$ cat src/rtl/traffic_ctrl_n.sv
// traffic_ctrl_n: N-approach traffic light sequencer.
//
// Cycles ALLRED -> GREEN -> YELLOW -> ALLRED, choosing the next approach by
// preferential request first and round-robin otherwise. Supports a one-shot
// green extension, per-approach hold-red and a flashing-yellow attention mode.
//
// Ports
//   clk         rising-edge clock
//   rst         synchronous reset, active low
//   attention   request flashing-yellow on all approaches
//   preset_add  level request to extend the current green once
//   force_red   bit i holds approach i red and removes it from selection
//   pref        bit i is a preferential request for approach i
//   ltf         lamp triple per approach: 100 red, 010 yellow, 001 green, 000 dark
//   active_idx  approach owning green/yellow
//
// state    | meaning
// ---------+------------------------------------------------------------
// S_DARK   | in reset or first cycle after it, all lamps off
// S_ALLRED | clearance interval, next approach picked at its end
// S_GREEN  | active approach green, may be extended once
// S_YELLOW | active approach yellow
// S_FLASH  | all approaches flash yellow while attention is high

module traffic_ctrl_n #(
    parameter int N_WAY      = 4,
    parameter int GREEN_CYC  = 8,
    parameter int YELLOW_CYC = 2,
    parameter int ALLRED_CYC = 2,
    parameter int EXT_CYC    = 4,
    parameter int FLASH_CYC  = 3
) (
    input  logic                       clk,
    input  logic                       rst,
    input  logic                       attention,
    input  logic                       preset_add,
    input  logic [N_WAY-1:0]           force_red,
    input  logic [N_WAY-1:0]           pref,
    output logic [N_WAY-1:0][2:0]      ltf,
    output logic [$clog2(N_WAY)-1:0]   active_idx
);

    localparam int IDX_W  = $clog2(N_WAY);
    localparam int IDXW1  = IDX_W + 1;
    localparam int CNT_W  = $clog2(GREEN_CYC + EXT_CYC + 1);

    localparam logic [CNT_W-1:0] GREEN_LD  = CNT_W'(GREEN_CYC - 1);
    localparam logic [CNT_W-1:0] YELLOW_LD = CNT_W'(YELLOW_CYC - 1);
    localparam logic [CNT_W-1:0] ALLRED_LD = CNT_W'(ALLRED_CYC - 1);
    localparam logic [CNT_W-1:0] FLASH_LD  = CNT_W'(FLASH_CYC - 1);
    localparam logic [CNT_W-1:0] EXT_ADD   = CNT_W'(EXT_CYC);
    localparam logic [CNT_W-1:0] CNT_ONE   = CNT_W'(1);

    localparam logic [2:0] LAMP_RED    = 3'b100;
    localparam logic [2:0] LAMP_YELLOW = 3'b010;
    localparam logic [2:0] LAMP_GREEN  = 3'b001;
    localparam logic [2:0] LAMP_OFF    = 3'b000;

    typedef enum logic [2:0] {
        S_DARK,
        S_ALLRED,
        S_GREEN,
        S_YELLOW,
        S_FLASH
    } state_t;

    state_t             state, state_nxt;
    logic [CNT_W-1:0]   cnt, cnt_nxt;
    logic [IDX_W-1:0]   idx_nxt;
    logic               ext_used, ext_nxt;
    logic               flash_phase, phase_nxt;
    logic [N_WAY-1:0][2:0] ltf_nxt;

    logic               sel_found;
    logic [IDX_W-1:0]   sel_idx;
    logic [IDX_W:0]     cand_w;

    // Next-approach selection. Loops run from lowest to highest priority so
    // the last hit wins: highest index first for pref, farthest-first for
    // round-robin (k = N_WAY revisits the current approach as a last resort).
    always_comb begin
        sel_found = 1'b0;
        sel_idx   = '0;
        cand_w    = '0;
        for (int i = N_WAY - 1; i >= 0; i--) begin
            if (pref[i] && !force_red[i]) begin
                sel_found = 1'b1;
                sel_idx   = IDX_W'(i);
            end
        end
        if (!sel_found) begin
            for (int k = N_WAY; k >= 1; k--) begin
                cand_w = {1'b0, active_idx} + IDXW1'(k);
                if (cand_w >= IDXW1'(N_WAY)) begin
                    cand_w = cand_w - IDXW1'(N_WAY);
                end
                if (!force_red[cand_w[IDX_W-1:0]]) begin
                    sel_found = 1'b1;
                    sel_idx   = cand_w[IDX_W-1:0];
                end
            end
        end
    end

    always_comb begin
        state_nxt = state;
        cnt_nxt   = cnt;
        idx_nxt   = active_idx;
        ext_nxt   = ext_used;
        phase_nxt = flash_phase;

        case (state)
            S_DARK: begin
                state_nxt = S_ALLRED;
                cnt_nxt   = ALLRED_LD;
            end
            S_FLASH: begin
                if (!attention) begin
                    state_nxt = S_ALLRED;
                    cnt_nxt   = ALLRED_LD;
                end else if (cnt == '0) begin
                    phase_nxt = ~flash_phase;
                    cnt_nxt   = FLASH_LD;
                end else begin
                    cnt_nxt = cnt - CNT_ONE;
                end
            end
            default: begin
                if (attention) begin
                    state_nxt = S_FLASH;
                    cnt_nxt   = FLASH_LD;
                    phase_nxt = 1'b0;
                end else begin
                    case (state)
                        S_ALLRED: begin
                            if (cnt != '0) begin
                                cnt_nxt = cnt - CNT_ONE;
                            end else if (sel_found) begin
                                state_nxt = S_GREEN;
                                idx_nxt   = sel_idx;
                                cnt_nxt   = GREEN_LD;
                                ext_nxt   = 1'b0;
                            end
                            // nothing selectable: hold at zero and retry
                        end
                        S_GREEN: begin
                            if (force_red[active_idx] || cnt == '0) begin
                                state_nxt = S_YELLOW;
                                cnt_nxt   = YELLOW_LD;
                            end else if (preset_add && !ext_used) begin
                                cnt_nxt = cnt - CNT_ONE + EXT_ADD;
                                ext_nxt = 1'b1;
                            end else begin
                                cnt_nxt = cnt - CNT_ONE;
                            end
                        end
                        S_YELLOW: begin
                            if (cnt == '0) begin
                                state_nxt = S_ALLRED;
                                cnt_nxt   = ALLRED_LD;
                            end else begin
                                cnt_nxt = cnt - CNT_ONE;
                            end
                        end
                        default: begin
                            state_nxt = S_DARK;
                            cnt_nxt   = '0;
                        end
                    endcase
                end
            end
        endcase
    end

    // Lamps are computed from the next state so the registered ltf lines up
    // with the state register.
    always_comb begin
        ltf_nxt = '0;
        for (int i = 0; i < N_WAY; i++) begin
            case (state_nxt)
                S_ALLRED: ltf_nxt[i] = LAMP_RED;
                S_GREEN:  ltf_nxt[i] = (IDX_W'(i) == idx_nxt) ? LAMP_GREEN : LAMP_RED;
                S_YELLOW: ltf_nxt[i] = (IDX_W'(i) == idx_nxt) ? LAMP_YELLOW : LAMP_RED;
                S_FLASH:  ltf_nxt[i] = phase_nxt ? LAMP_OFF : LAMP_YELLOW;
                default:  ltf_nxt[i] = LAMP_OFF;
            endcase
        end
    end

    always_ff @(posedge clk) begin
        if (!rst) begin
            state       <= S_DARK;
            cnt         <= '0;
            active_idx  <= IDX_W'(N_WAY - 1);
            ext_used    <= 1'b0;
            flash_phase <= 1'b0;
            ltf         <= '0;
        end else begin
            state       <= state_nxt;
            cnt         <= cnt_nxt;
            active_idx  <= idx_nxt;
            ext_used    <= ext_nxt;
            flash_phase <= phase_nxt;
            ltf         <= ltf_nxt;
        end
    end

endmodule

$ cat config.mk
export PLATFORM = ihp-sg13g2
export DESIGN_NAME = traffic_ctrl_n
export DESIGN_NICKNAME = d
export VERILOG_FILES = /design/src/rtl/traffic_ctrl_n.sv
export SDC_FILE = /design/constraint.sdc
export NUM_CORES = 1
export LEC_CHECK = 0
export ABC_AREA = 0
export BUFFER_PORTS_ARGS = -buffer_cell sg13g2_buf_2
export CAP_MARGIN = 10
export CELL_PAD_IN_SITES_DETAIL_PLACEMENT = 0
export CELL_PAD_IN_SITES_GLOBAL_PLACEMENT = 1
export CORE_MARGIN = 20
export CORE_UTILIZATION = 47
export CTS_BUF_LIST = sg13g2_buf_8 sg13g2_buf_16
export DETAILED_ROUTE_END_ITERATION = 7
export PLACE_DENSITY_LB_ADDON = 0.1
export SLEW_MARGIN = 20
export SYNTH_ARGS = -nofsm -noshare
export SYNTH_HDL_FRONTEND = slang
export SYNTH_SLANG_ARGS = --single-unit
$ cat constraint.sdc
create_clock -name clk -period 2.1 [get_ports clk]
set_input_delay 0.105 -clock clk [delete_from_list [all_inputs] [get_ports clk]]
set_output_delay 0.105 -clock clk [all_outputs]
set_load 0.05 [all_outputs]
==> results of run 1 <==
==> worst max-delay path: cells and delay by family, from the launching register on <==
family / cells / cell delay (ns)
simple gates: 4 / 0.65
compound gates: 2 / 0.30
buf+inv: 1 / 0.23
flops: 1 / 0.22
==> Yosys cell counts (all sizes together), types with 2 or more instances <==
library cell / n / area share (%)
dfrbpq: 23 / 46
nor2: 19 / 5.7
a21oi: 17 / 6.6
o21ai: 13 / 4.9
inv: 10 / 2.2
nand2: 10 / 3.0
nor2b: 10 / 3.7
a21o: 9 / 4.9
nand2b: 6 / 2.2
nand3: 5 / 1.9
nand4: 5 / 2.2
nor3: 5 / 2.5
a22oi: 4 / 1.8
and2: 4 / 1.5
buf: 3 / 1.7
xnor2: 3 / 1.8
nor4: 2 / 1.3
==> layer usage <==
layer | track usage [%] | vias up
Metal5 | 0 | -
Metal4 | 0 | 0
Metal3 | 8.81 | 20
Metal2 | 13.3 | 534
Metal1 | - | 654
==> stage by stage <==
stage          instance area, µm²  instances  worst slack (ns)  hold slack (ns)
2_1_floorplan                2590        179             0.796            0.169
3_3_place_gp                 2800        205             0.685            0.286
3_5_place_dp                 2800        205             0.616            0.291
4_1_cts                      2930        211             0.600            0.139
5_1_grt                      2930        211             0.404            0.143
6_report                     2930        211             0.584            0.146
==> kinds of logic (layout without fill, tap and decap cells) <==
group / count (synthesis) / after routing / share of synthesized area, %
xor+xnor: 4 / 4 / 2.39
simple gates: 71 / 71 / 26.7
mux: 1 / 1 / 1.57
compound gates: 44 / 44 / 18.7
buf+inv: 13 / 45 / 3.96
flops: 23 / 23 / 46.4
other cells: 1 / 23 / 0.299
==> how the worst min path moves through the flow <==
| stage | depth (start not counted) | slack [ns] | to |
|---|---|---|---|
| finish | 2 | 0.15 | active_idx[1] |
| global route | 2 | 0.14 | active_idx[0] |
| CTS | 2 | 0.14 | active_idx[1] |
| detailed placement | 2 | 0.29 | active_idx[0] |
| global placement | 2 | 0.29 | active_idx[1] |
| floorplan | 1 | 0.17 | active_idx[0] |
==> power groups by stage <==
stage                     clock network [µW]  registers (µW)  logic (µW)
final                                    283             639         197
after global routing                     308             641         217
after floorplan                            0             671         120
after detailed placement                   0             644         194
after CTS                                293             639         195
after global placement                     0             643         191
==> registers in the layout, indices dropped and copies added (netlist names) <==
register / cells
ltf: 12
cnt: 4
state: 3
active_idx: 2
ext_used: 1
flash_phase: 1
==> layout by cell type, fill, tap and decap left out, types with 6 or more instances in the layout <==
cell type / count
dfrbpq_1: 23
inv_1: 11
buf_2: 25
tiehi: 23
nor2_1: 19
nand2b_1: 6
a21oi_1: 16
nand2_1: 10
o21ai_1: 13
a21o_1: 7
nor2b_1: 10
==> cell type report <==
cell class	instances	area, µm²	share of cell area (%)
Clock buffer	5	118	4.03
Inverter	10	54.4	1.86
Timing Repair Buffer	29	256	8.74
Tie cell	23	167	5.70
Sequential cell	23	1130	38.5
Clock inverter	1	5.44	0.186
Multi-Input combinational cell	120	1200	41.0
==> impl_results.md, run 1 <==
- First-pass GRT wire length: 7.44 mm
- Gr ovfl total: 0
- Worst Path Class, Setup: reg -> reg
- Min cycle time layout: ~1.5 ns
- Slowest library cell on the worst path: nor4_2
- Final nets: ~220
- Type of origin of the critical path: flip-flop
- Hpwl dp: 3.61 mm
- Max Clk Rate: around 660 MHz
- Worst Hold Class: in -> reg
- Final setup TNS: 0 ns
- Switch Pwr: between 200 and 250 µW
- Final hold vios: 0
- RSZ-0062 raised after global routing: false
- Post-Synthesis Cells: between 150 and 200
- H-tree levels: 2
- Crit path cell chain: nor4_2, buf_1, nand3_1, a21o_2, nor3_2, nand2b_1, o21ai_1
- Clock power frac: between 20% and 30%
- Root buf cell: buf_8
- Filler cells: ~270
- Critical Path Max Stage Delay: around 0.26 ns
- Worst R2R End: ltf[7]
- Clock transition at path regs: about 0.03 ns
- Worst-path maximum fanout: 8
- Metal2 WL: 2.28 mm
- Metal3 wire len: between 2 and 2.5 mm
- Core ar.: 4870 µm²
- Pint: just under 900 µW
- Antenna diodes: 0
- Tap Count: 0
- Io pins: 26
- Max-cap violations: 0
- Layout cell share with drive strength beyond 1: between 15 and 20%
- Pwr per Cell Area: about 380 nW/µm²
- Reg2reg setup slack: 0.58 ns
- Total number of vias: 1,208
- Total chip power: 1120 µW
- Vias in the first global route: about 1,300
- Post-Syn Area: between 2000 and 2500 µm²
- Initial DRC count: a little over 40
- Hold path start: rst
- Avg Cell Area, Syn: approximately 15 µm²
- WP data arrival: 1.52 ns
- Crit path to: ltf[7]
- Pins over their fanout limit: 0
- Antenna viol nets, final: 0
- WL per Instance: around 21 µm
- Initial antenna violation count: 0
- Port Buffers: 25
- Routed WL: between 4 and 5 mm
- Worst Max-Slew Pin Slew: about 0.25 ns
- Clk buf depth: 2
- Clock skew after layout: about 0.0022 ns
- Die height: around 110 µm
- Resized cells post-CTS: 0
- Via density: 5.73
- Post-CTS Setup Repair Bufs: 0
- Pre-Repair DR Iteration Count: 4
- CTS sink cnt: 23
- Register area share after synthesis: a little under half
- Static leakage: about 0.13 µW
- Data required, critical path: around 2.1 ns
- Seq cells post-synth: 23
- Initial Util: ~50%
- Sw Share: between 20% and 30%
- Final Max Slew Viols: 0
- Worst IR Drop VDD: between 2 and 2.5 mV
- Yosys cell types: 31
- Global Route Usage Sum: roughly 5.4%
- Sequential power share: 57.1%
- R2r worst-path depth: 7
- Largest net degree at the start of global routing: 9
- Metal4 wire len: 58 µm
- Synth-to-Final Area Change: 20.5%
- Status: finished, final reports clean
- Combinational share of power: around 18%
- Final Cycle Share: roughly 72%
- Ys Warns: 1
- CTS tree: done
- Uppermost layer routed: Metal4
- Site Rows: 18
- Slew HR: between 80% and 90%
- R2R Path Start: cnt[0]
- Main flop type after synthesis: dfrbpq_1
- Crit path from: cnt[0]
- Final setup viols: 0
- Die Area: ~13,000 µm²
- CTS buffer count: 5
- Final core utilization: about three fifths
- Setup crit end kind: flip-flop
- DIE WIDTH: between 100 and 150 µm
- GP Congestion: approximately 0.53
- Hold Buf Count CTS: 0
- Worst skew pair latency: between 0.1 and 0.15 ns
- # DRC: 0
Power figures use the tool's default switching activity.
==> run 2, diff against run 1 <==
--- a/config.mk
+++ b/config.mk
@@ -5,13 +5,13 @@
 export SDC_FILE = /design/constraint.sdc
 export NUM_CORES = 1
 export LEC_CHECK = 0
-export ABC_AREA = 0
+export ABC_AREA = 1
 export BUFFER_PORTS_ARGS = -buffer_cell sg13g2_buf_2
 export CAP_MARGIN = 10
 export CELL_PAD_IN_SITES_DETAIL_PLACEMENT = 0
 export CELL_PAD_IN_SITES_GLOBAL_PLACEMENT = 1
 export CORE_MARGIN = 20
-export CORE_UTILIZATION = 47
+export CORE_UTILIZATION = 43
 export CTS_BUF_LIST = sg13g2_buf_8 sg13g2_buf_16
 export DETAILED_ROUTE_END_ITERATION = 7
 export PLACE_DENSITY_LB_ADDON = 0.1
==> constraint.sdc (replaced) <==
create_clock -name clk -period 1.4 [get_ports clk]
set_input_delay 0.07 -clock clk [delete_from_list [all_inputs] [get_ports clk]]
set_output_delay 0.07 -clock clk [all_outputs]
set_load 0.05 [all_outputs]
==> impl_results.md, run 2 <==
- DIE WIDTH: 120 µm (+6.8%)
- Clk buf depth: 2 (unchanged)
- Post-Synthesis Cells: 205 (+31%)
- Via density: 5.07 (-11%)
- Gr ovfl total: 0 (unchanged)
- CTS tree: done
- Filler cells: 369 (+35%)
- GP Congestion: 0.519 (-1.3%)
- DP Area: 3190 µm² (+14%)
- CTS buffer count: 5 (unchanged)
- Vias in the first global route: 1,430 (+12%)
- Fin Hold WS: 0.0777 ns (-0.0681 ns)
- Status: finished, final reports clean
- Reg2reg setup slack: 0.09 ns (-0.49 ns)
- Final Cycle Share: 93.6% (+21 points)
- Min cycle time layout: 1.31 ns (-0.206 ns)
- Metal3 wire len: 2.16 mm (-0.69%)
- Global Route Usage Sum: 4.92% (-0.45 points)
- Routed WL: 4.94 mm (+9.5%)
- Pins over their fanout limit: 0 (unchanged)
- Crit path to: ltf[10]
- R2R Path Start: active_idx[0]
- Tap Count: 0 (unchanged)
- Worst skew pair latency: 0.14 ns (about the same)
- Data required, critical path: 1.42 ns (-0.69 ns)
- Ys Warns: 1 (unchanged)
- Total number of vias: 1,415 (+17%)
- Die height: 120 µm (+6.8%)
- RSZ-0062 raised after global routing: true
- Post-Syn Area: 2720 µm² (+12%)
- Max-cap violations: 0 (unchanged)
- WL per Instance: 17.7 µm (-17%)
- # DRC: 0 (unchanged)
- Hold Buf Count CTS: 0 (unchanged)
- Total chip power: 2160 µW (+93%)
- Final setup TNS: 0 ns (unchanged)
- Top cells by count, synth: 48 x nand2_1, 27 x nor2_1, 23 x dfrbpq_1, 18 x a21oi_1, 17 x inv_1
- Pwr per Cell Area: 627 nW/µm² (+64%)
- Antenna diodes: 0 (unchanged)
- Initial DRC count: 76 (+85%)
- Die Area: 14,300 µm² (+14%)
- Final hold vios: 0 (unchanged)
- CTS sink cnt: 23 (unchanged)
- Initial Util: 45.4% (-4.5 points)
- Final Cell Area: 3440 µm² (+17%)
- Crit path from: active_idx[0]
- First-pass GRT wire length: 7.77 mm (+4.5%)
- Synth-to-Final Area Change: 26.4%
- Most frequent cells in the layout: 43 x nand2_1, 27 x buf_2, 23 x tiehi
- Metal4 wire len: 55 µm (-5.2%)
- Clock skew after layout: 0.00180 ns (-0.000431 ns)
- Worst IR Drop VDD: 3.43 mV (+37%)
- Top post-synthesis cells by area: dfrbpq_1 41%, nand2_1 13%, nor2_1 7.2%
- Worst-path maximum fanout: 8 (unchanged)
- Seq cells post-synth: 23 (unchanged)
- Static leakage: 0.169 µW (+28%)
- Site Rows: 20 (+2)
- H-tree levels: 2 (unchanged)
- Most common cell after layout, fill and taps aside: nand2_1
- Pre-Repair DR Iteration Count: 4 (unchanged)
- Core ar.: 5990 µm² (+23%)
- Worst R2R End: ltf[10]
- Port Buffers: 25 (unchanged)
- R2r worst-path depth: 10 (+3)
- Antenna viol nets, final: 0 (unchanged)
- Initial antenna violation count: 0 (unchanged)
- Final setup viols: 0 (unchanged)
- Type of origin of the critical path: flip-flop
- Most frequent cell after synthesis: nand2_1
- Hpwl dp: 4.01 mm (+11%)
- Leading area contributor after synthesis: dfrbpq_1
- Io pins: 26 (unchanged)
- Register area share after synthesis: 41.4% (-5.0 points)
- Final nets: 292 (+30%)
- Largest net degree at the start of global routing: 9 (unchanged)
- Worst Hold Class: in -> reg
- Clock transition at path regs: 0.03 ns (about the same)
- Worst Path Class, Setup: reg -> reg
- Layout Cells excl Fill: 279 (+32%)
- Uppermost layer routed: Metal4
- Worst Max-Slew Pin Slew: 0.169 ns (-0.0847 ns)
- Final Max Slew Viols: 0 (unchanged)
- Main flop type after synthesis: dfrbpq_1
- Slew HR: 93.3% (+3.4 points)
- Most flops, register: ltf
- Max FFs per register: 12 (unchanged)
- Layout cell share with drive strength beyond 1: 27.6% (+10 points)
- Setup crit end kind: flip-flop
- Avg Cell Area, Syn: 13.3 µm² (-14%)
- Regs by FF count: ltf (12), cnt (4), state (3)
- # placed instances: 265 (+29%)
- Root buf cell: buf_8
- Yosys cell types: 29 (-6.5%)
- Metal2 WL: 2.72 mm (+20%)
- WP data arrival: 1.33 ns (-0.19 ns)
- Yosys top cell area share: 41.4% (-5.0 points)
- Max Clk Rate: 763 MHz (+16%)
## run 2: area by class of cell
type | count | area (µm²) | area share, %
inverters | 22 | 149 | 4.33
repair buffers | 49 | 421 | 12.2
multi-input cells | 156 | 1450 | 42.1
clock buffers | 5 | 118 | 3.43
clock inverters | 1 | 5.44 | 0.158
tie cells | 23 | 167 | 4.85
flip-flops and latches | 23 | 1130 | 32.9
## run 2: cell families after synthesis
group	share of synthesized area, %
other	0.267
flip-flops	41.4
AND/OR/NAND/NOR	37.4
AO/OA/AOI/OAI	11.5
XOR/XNOR	2.13
buffers and inverters	7.20
## run 2: report_power, final
| group | switching (µW) | total (µW) | internal, µW |
|---|---|---|---|
| sequential | 26.8 | 1040 | 1010 |
| clock | 154 | 419 | 265 |
| combinational | 443 | 696 | 253 |
| total | 624 | 2160 | 1530 |
## run 2: per-stage QoR
stage          util, %  setup WS [ns]
4_1_cts           55.3         0.0165
3_3_place_gp      53.2         0.0392
3_5_place_dp      53.2         0.0238
2_1_floorplan        -         0.0539
5_1_grt           57.4        -0.0327
6_report          57.4         0.0895
## run 2: layer usage
metal | track usage [%] | vias to the layer above
Metal1 | - | 799
Metal2 | 12.3 | 600
Metal3 | 7.95 | 16
Metal4 | 0 | 0
Metal5 | 0 | -
## run 2: worst min-delay path by stage
stage               start       endpoint  slack (ns)  cells past startpoint
floorplan             rst  active_idx[0]        0.14                      1
global placement      rst  active_idx[1]        0.22                      2
detailed placement    rst  active_idx[1]        0.23                      2
CTS                   rst  active_idx[1]        0.07                      2
global route          rst  active_idx[1]        0.08                      2
finish                rst  active_idx[1]        0.08                      2
## run 2: critical path, stage by stage (launching register included)
cell and delay (ns):
dfrbpq_2 0.19, buf_8 0.09, o21ai_1 0.15, nand2_2 0.09
nor2_2 0.09, nor2_1 0.05, nor2b_2 0.06, nor3_2 0.06
nor3_2 0.16, nand3_1 0.13, a21oi_2 0.09
## run 2: repair_timing
item                       in CTS  in global routing
setup buffers                   0                  8
setup endpoints to repair       0                 12
resized for setup               0                 21
